==> src/rtl/fetch_unit.sv <==
// Fetch stage: IDLE/RUN/DONE sequencer with a one-word decode register and absolute branches.
// Optional macro INSTR_COUNT_EN adds a saturating 16-bit count of valid decode cycles (instr_count).
module fetch_unit #(
   parameter int PC_W    = 8,
   parameter int INSTR_W = 9
) (
   input  logic               CLK,
   input  logic               reset,
   input  logic               start,
   output logic [PC_W-1:0]    imem_addr,
   input  logic [INSTR_W-1:0] imem_data,
   output logic [INSTR_W-1:0] instr,
   output logic [3:0]         opcode,
   output logic               instr_valid,
   input  logic               Branch,
   input  logic [1:0]         MUX7,
   input  logic               zero,
   input  logic [PC_W-1:0]    target,
   output logic [PC_W-1:0]    pc,
   output logic               done
`ifdef INSTR_COUNT_EN
   ,
   output logic [15:0]        instr_count
`endif
);

   typedef enum logic [1:0] {
      IDLE = 2'd0,
      RUN  = 2'd1,
      DONE = 2'd2
   } state_t;

   state_t               state_q, state_d;
   logic [PC_W-1:0]      pc_q, pc_d;
   logic [PC_W-1:0]      decode_pc_q, decode_pc_d;
   logic [INSTR_W-1:0]   instr_q, instr_d;
   logic                 valid_q, valid_d;
   logic                 done_q, done_d;
   logic                 taken_s;
   logic                 halt_s;

   // A branch only counts when the word in decode is real; a jump onto itself halts.
   always_comb begin
      taken_s = Branch & valid_q &
                (((MUX7 == 2'd0) & zero) | ((MUX7 == 2'd1) & ~zero) | (MUX7 == 2'd2));
      halt_s  = taken_s & (MUX7 == 2'd2) & (target == decode_pc_q);
   end

   // Next-state and datapath updates for the sequencer.
   always_comb begin
      state_d     = state_q;
      pc_d        = pc_q;
      decode_pc_d = decode_pc_q;
      instr_d     = instr_q;
      valid_d     = 1'b0;
      done_d      = done_q;
      case (state_q)
         IDLE: begin
            pc_d   = {PC_W{1'b0}};
            done_d = 1'b0;
            if (start) begin
               state_d = RUN;
            end else begin
               state_d = IDLE;
            end
         end
         RUN: begin
            if (halt_s) begin
               // pc and the halting word stay frozen for inspection.
               state_d = DONE;
               done_d  = 1'b1;
            end else if (taken_s) begin
               pc_d        = target;
               instr_d     = imem_data;
               decode_pc_d = pc_q;
            end else begin
               pc_d        = pc_q + {{(PC_W-1){1'b0}}, 1'b1};
               instr_d     = imem_data;
               decode_pc_d = pc_q;
               valid_d     = 1'b1;
            end
         end
         DONE: begin
            if (start) begin
               state_d = RUN;
               pc_d    = {PC_W{1'b0}};
               done_d  = 1'b0;
            end else begin
               state_d = DONE;
            end
         end
         default: begin
            state_d = IDLE;
            pc_d    = {PC_W{1'b0}};
            done_d  = 1'b0;
         end
      endcase
   end

   // State register with synchronous reset.
   always_ff @(posedge CLK) begin
      if (reset) begin
         state_q     <= IDLE;
         pc_q        <= {PC_W{1'b0}};
         decode_pc_q <= {PC_W{1'b0}};
         instr_q     <= {INSTR_W{1'b0}};
         valid_q     <= 1'b0;
         done_q      <= 1'b0;
      end else begin
         state_q     <= state_d;
         pc_q        <= pc_d;
         decode_pc_q <= decode_pc_d;
         instr_q     <= instr_d;
         valid_q     <= valid_d;
         done_q      <= done_d;
      end
   end

   assign pc          = pc_q;
   assign imem_addr   = pc_q;
   assign instr       = instr_q;
   assign opcode      = instr_q[INSTR_W-1 -: 4];
   assign instr_valid = valid_q;
   assign done        = done_q;

`ifdef INSTR_COUNT_EN
   logic [15:0] count_q, count_d;

   // Count valid decode cycles; a start leaving IDLE/DONE clears the count.
   always_comb begin
      count_d = count_q;
      if (start & (state_q != RUN)) begin
         count_d = 16'h0000;
      end else if (valid_q & (count_q != 16'hFFFF)) begin
         count_d = count_q + 16'h0001;
      end else begin
         count_d = count_q;
      end
   end

   // Counter register.
   always_ff @(posedge CLK) begin
      if (reset) begin
         count_q <= 16'h0000;
      end else begin
         count_q <= count_d;
      end
   end

   assign instr_count = count_q;
`endif

endmodule

==> config.mk <==
export PLATFORM = asap7
export DESIGN_NAME = fetch_unit
export DESIGN_NICKNAME = d
export VERILOG_FILES = /design/src/rtl/fetch_unit.sv
export SDC_FILE = /design/constraint.sdc
export NUM_CORES = 1
export LEC_CHECK = 0
export BUFFER_PORTS_ARGS = -buffer_cell BUFx2_ASAP7_75t_R
export CAP_MARGIN = 20
export CORE_MARGIN = 1
export CORE_UTILIZATION = 30
export CORNER = BC
export DETAILED_ROUTE_END_ITERATION = 6
export PLACE_DENSITY = 0.57
export SLEW_MARGIN = 10
export SYNTH_ARGS = -nofsm -noshare
export SYNTH_HDL_FRONTEND = slang
export SYNTH_SLANG_ARGS = --single-unit
==> constraint.sdc <==
# times in ps, capacitances in fF
create_clock -name CLK -period 220 [get_ports CLK]
set_input_delay 33 -clock CLK [delete_from_list [all_inputs] [get_ports CLK]]
set_output_delay 33 -clock CLK [all_outputs]
set_load 0.5 [all_outputs]
==> summary.md <==
| Metric | Value |
|---|---|
| Status | completed |
| Drt first-iter violations | 58 |
| ANT cells | 0 |
| Nets | 272 |
| Core area | 80.35 µm² |
| Tcrit/Tclk final | 0.9340 |
| Normalized max-slew margin | 0.8512 |
| Initial Util | 0.3068 |
| Reg2reg start | decode_pc_q[2]$_SDFFE_PP0P_ |
| Max Slew Vio Count | 0 |
| Worst slack, placed | 5.958 ps |
| Max-Cap Viols | 0 |
| Die Width | 11.07 µm |
| Min cycle time layout | 205.5 ps |
| CP endpoint kind | register |
| CTS tree | built |
| Clock latency on the worst-skew pair | 37 ps |
| Num rows | 33 |
| GRT Util Overall | 0.05729 |
| First-pass DRT Iterations | 3 |
| Syn_area_per_cell | 0.1245 µm² |
| First-pass GRT wire length | 893 µm |
| RSZ-0062 raised after global routing | false |
| Startpoint types | register |
| Synthesized area | 24.66 µm² |
| Fmax | 4867 MHz |
| Proportion of synthesized chip area in sequential cells | 0.3430 |
| CP arrival | 234 ps |
| Routed Antenna Nets | 0 |
| Clock Tree Buf Depth | 2 |
| Syn nets | 222 |
| H-tree depth | 2 |
| Die height | 11.07 µm |
| Register Area | 8.456 µm² |
| Worst stage delay on the critical path | 43 ps |
| Hold Path Class | input port to register |
| Worst-path clk slew | 21 ps |
| Most common cell on crit path | OR4x1 |
| Worst path bufs/invs | 0 |
| Cell count after synthesis | 198 |
| Critical path cell sequence | XNOR2x2 -> OR4x1 -> OR4x1 -> NAND2x2 -> OA211x2 |
| Register bit total from synthesis | 29 |
| TNS Setup | 0 ps |
| Critical path peak fanout | 17 |
| Yosys warns | 1 |
| Clock root buffer | BUFx2 |
| DR vias/cell | 6.112 |
| Crit path kind | register to register |
| Worst Skew | 3.156 ps |
| Share of layout cells above drive strength 1 | 0.4818 |
| Distinct cells, synth | 27 |
| DRC | 0 |
| Setup violators final | 0 |
| Worst EP required | 249 ps |
| Total CTS buffers | 5 |
| Clk sinks | 29 |
| Setup Buffers After CTS | 0 |
| IO Pins | 55 |
| Multi-input gate area | 12.99 µm² |
| FF-to-FF setup slack | 15 ps |
| Final Util | 0.3769 |
| Die area | 122.4 µm² |
| Slowest cell on the critical path | DFFHQNx1 |
| Largest net degree at the start of global routing | 26 |
| Leakage power | 18.94 nW |
| Critical Path Start | decode_pc_q[2]$_SDFFE_PP0P_ |
| Vias | 1913 |
| Routability cong. | 0.5079 |
| IO buf count | 54 |
| Fin. Hold Viols | 0 |
| Max rail drop VDD | 0.003515 V |
| P per Cell Area | 16000 nW/µm² |
| Worst Hold Slack | 14.32 ps |
| Hold_buf cts | 0 |
| Congestion Overflow GR | 0 |
| Post-layout worst setup margin | 14.51 ps |
| Post-CTS Resized | 0 |
| Vias in the first global route | 1900 |
| HPWL after DPL | 430.8 µm |
| Filler Cell Count | 431 |
| Area delta synth->final | 22.83% |
| Total wire length | 569 µm |
| Kind of cell adding the most delay to the critical path | simple AND/OR/NAND/NOR gates |
| Worst Min Path Start | start |
| Worst Tran Pin Value | 47.61 ps |
| Routed len/inst | 1.818 µm |
final timing paths:
path,cells after the start,end
max,5,instr[2]$_SDFFE_PP0P_
min,2,state_q[0]$_SDFFE_PP0P_
max reg2reg,5,instr[2]$_SDFFE_PP0P_
min reg2reg,1,state_q[0]$_SDFFE_PP0P_
stage by stage:
step	instances	area (µm²)	total power, mW
after detailed placement	307	29.68	0.3646
after CTS	313	30.28	0.4876
after floorplan	198	24.65	0.3320
after global routing	313	30.28	0.5020
final	313	30.28	0.4846
after global placement	307	29.68	0.3646
worst register-to-register path: cells and delay by family, from the launching register on:
family                    cells  stage delay, ps
and+or+nand+nor               3              99
DFF                           1              43
AOI/OAI and AO/OA             1              28
xor gates and xnor gates      1              27
power by group:
part	switching, mW	leakage [nW]	total [mW]	internal (mW)
Clock	0.0669	0.446	0.128	0.0612
Combinational	0.0537	13.8	0.129	0.0753
Sequential	0.00844	4.72	0.228	0.219
Total	0.129	18.9	0.485	0.356
layout make-up:
class                   instances  area share
clock buffers                   6     0.01974
inverters                      33     0.04766
multi-input cells             115      0.4290
flip-flops and latches         29      0.2792
well taps                      66     0.06355
repair buffers                 64      0.1608
state kept, by name, summed over array words and instances, names as in the netlist:
name and cells:
decode_pc_q 8, imem_addr 8, done 1, instr 9
state_q 2, instr_valid 1
layer usage:
| metal | routed length [µm] | part of all wire | track usage | vias up |
|---|---|---|---|---|
| M5 | 29 | 0.051 | 0.02321 | 0 |
| M3 | 252 | 0.44 | 0.1047 | 90 |
| M2 | 243 | 0.43 | 0.1304 | 1007 |
| M1 | - | - | - | 783 |
| M4 | 43 | 0.076 | 0.02332 | 33 |
| M7 | 0 | 0 | 0 | - |
| M6 | 0 | 0 | 0 | 0 |
cell usage in the layout (no fill, tap or decap), types with 2 or more instances in the layout:
cell      Yosys  final
BUFx3         1      9
AO221x1       3      3
AND2x2        5      5
XOR2x2        4      4
XNOR2x2       9      9
NOR2x1        2      2
OR4x1         4      4
AND3x1        8      8
OA211x2      22     22
AO21x1       21     21
NOR3x1        4      4
DFFHQNx1     29     29
AND5x1        2      2
OA21x2        6      6
BUFx2        17     59
OAI21x1       3      3
AO32x1        4      4
INVx1        33     33
OR3x1         7      7
AOI211x1      2      2
AND4x1        4      4
logic make-up after synthesis:
group,share of synthesized area
buf+inv,0.1301
simple gates,0.1644
xor+xnor,0.08457
flops,0.3430
compound gates,0.2779
Yosys cell counts:
library cell	number	area, µm²
BUFx3	1	0.08748
AOI211x1	2	0.3499
BUFx6f	3	0.4374
BUFx2	17	1.239
AO21x1	21	1.837
XNOR2x2	9	1.443
OR4x1	4	0.4082
AND3x1	8	0.6998
DFFHQNx1	29	8.456
INVx1	33	1.443
AND4x1	4	0.4082
OA221x2	1	0.2333
OAI21x1	3	0.3499
OA211x2	22	2.566
XOR2x2	4	0.6415
NAND2x2	1	0.1458
NAND2x1	1	0.08748
AND2x2	5	0.4374
AO32x1	4	0.4666
OR2x2	1	0.08748
OR5x1	1	0.1166
AO221x1	3	0.4374
OR3x1	7	0.6124
OA21x2	6	0.6124
NOR2x1	2	0.1750
NOR3x1	4	0.6415
AND5x1	2	0.2333
(Power assumes the default switching activity.)
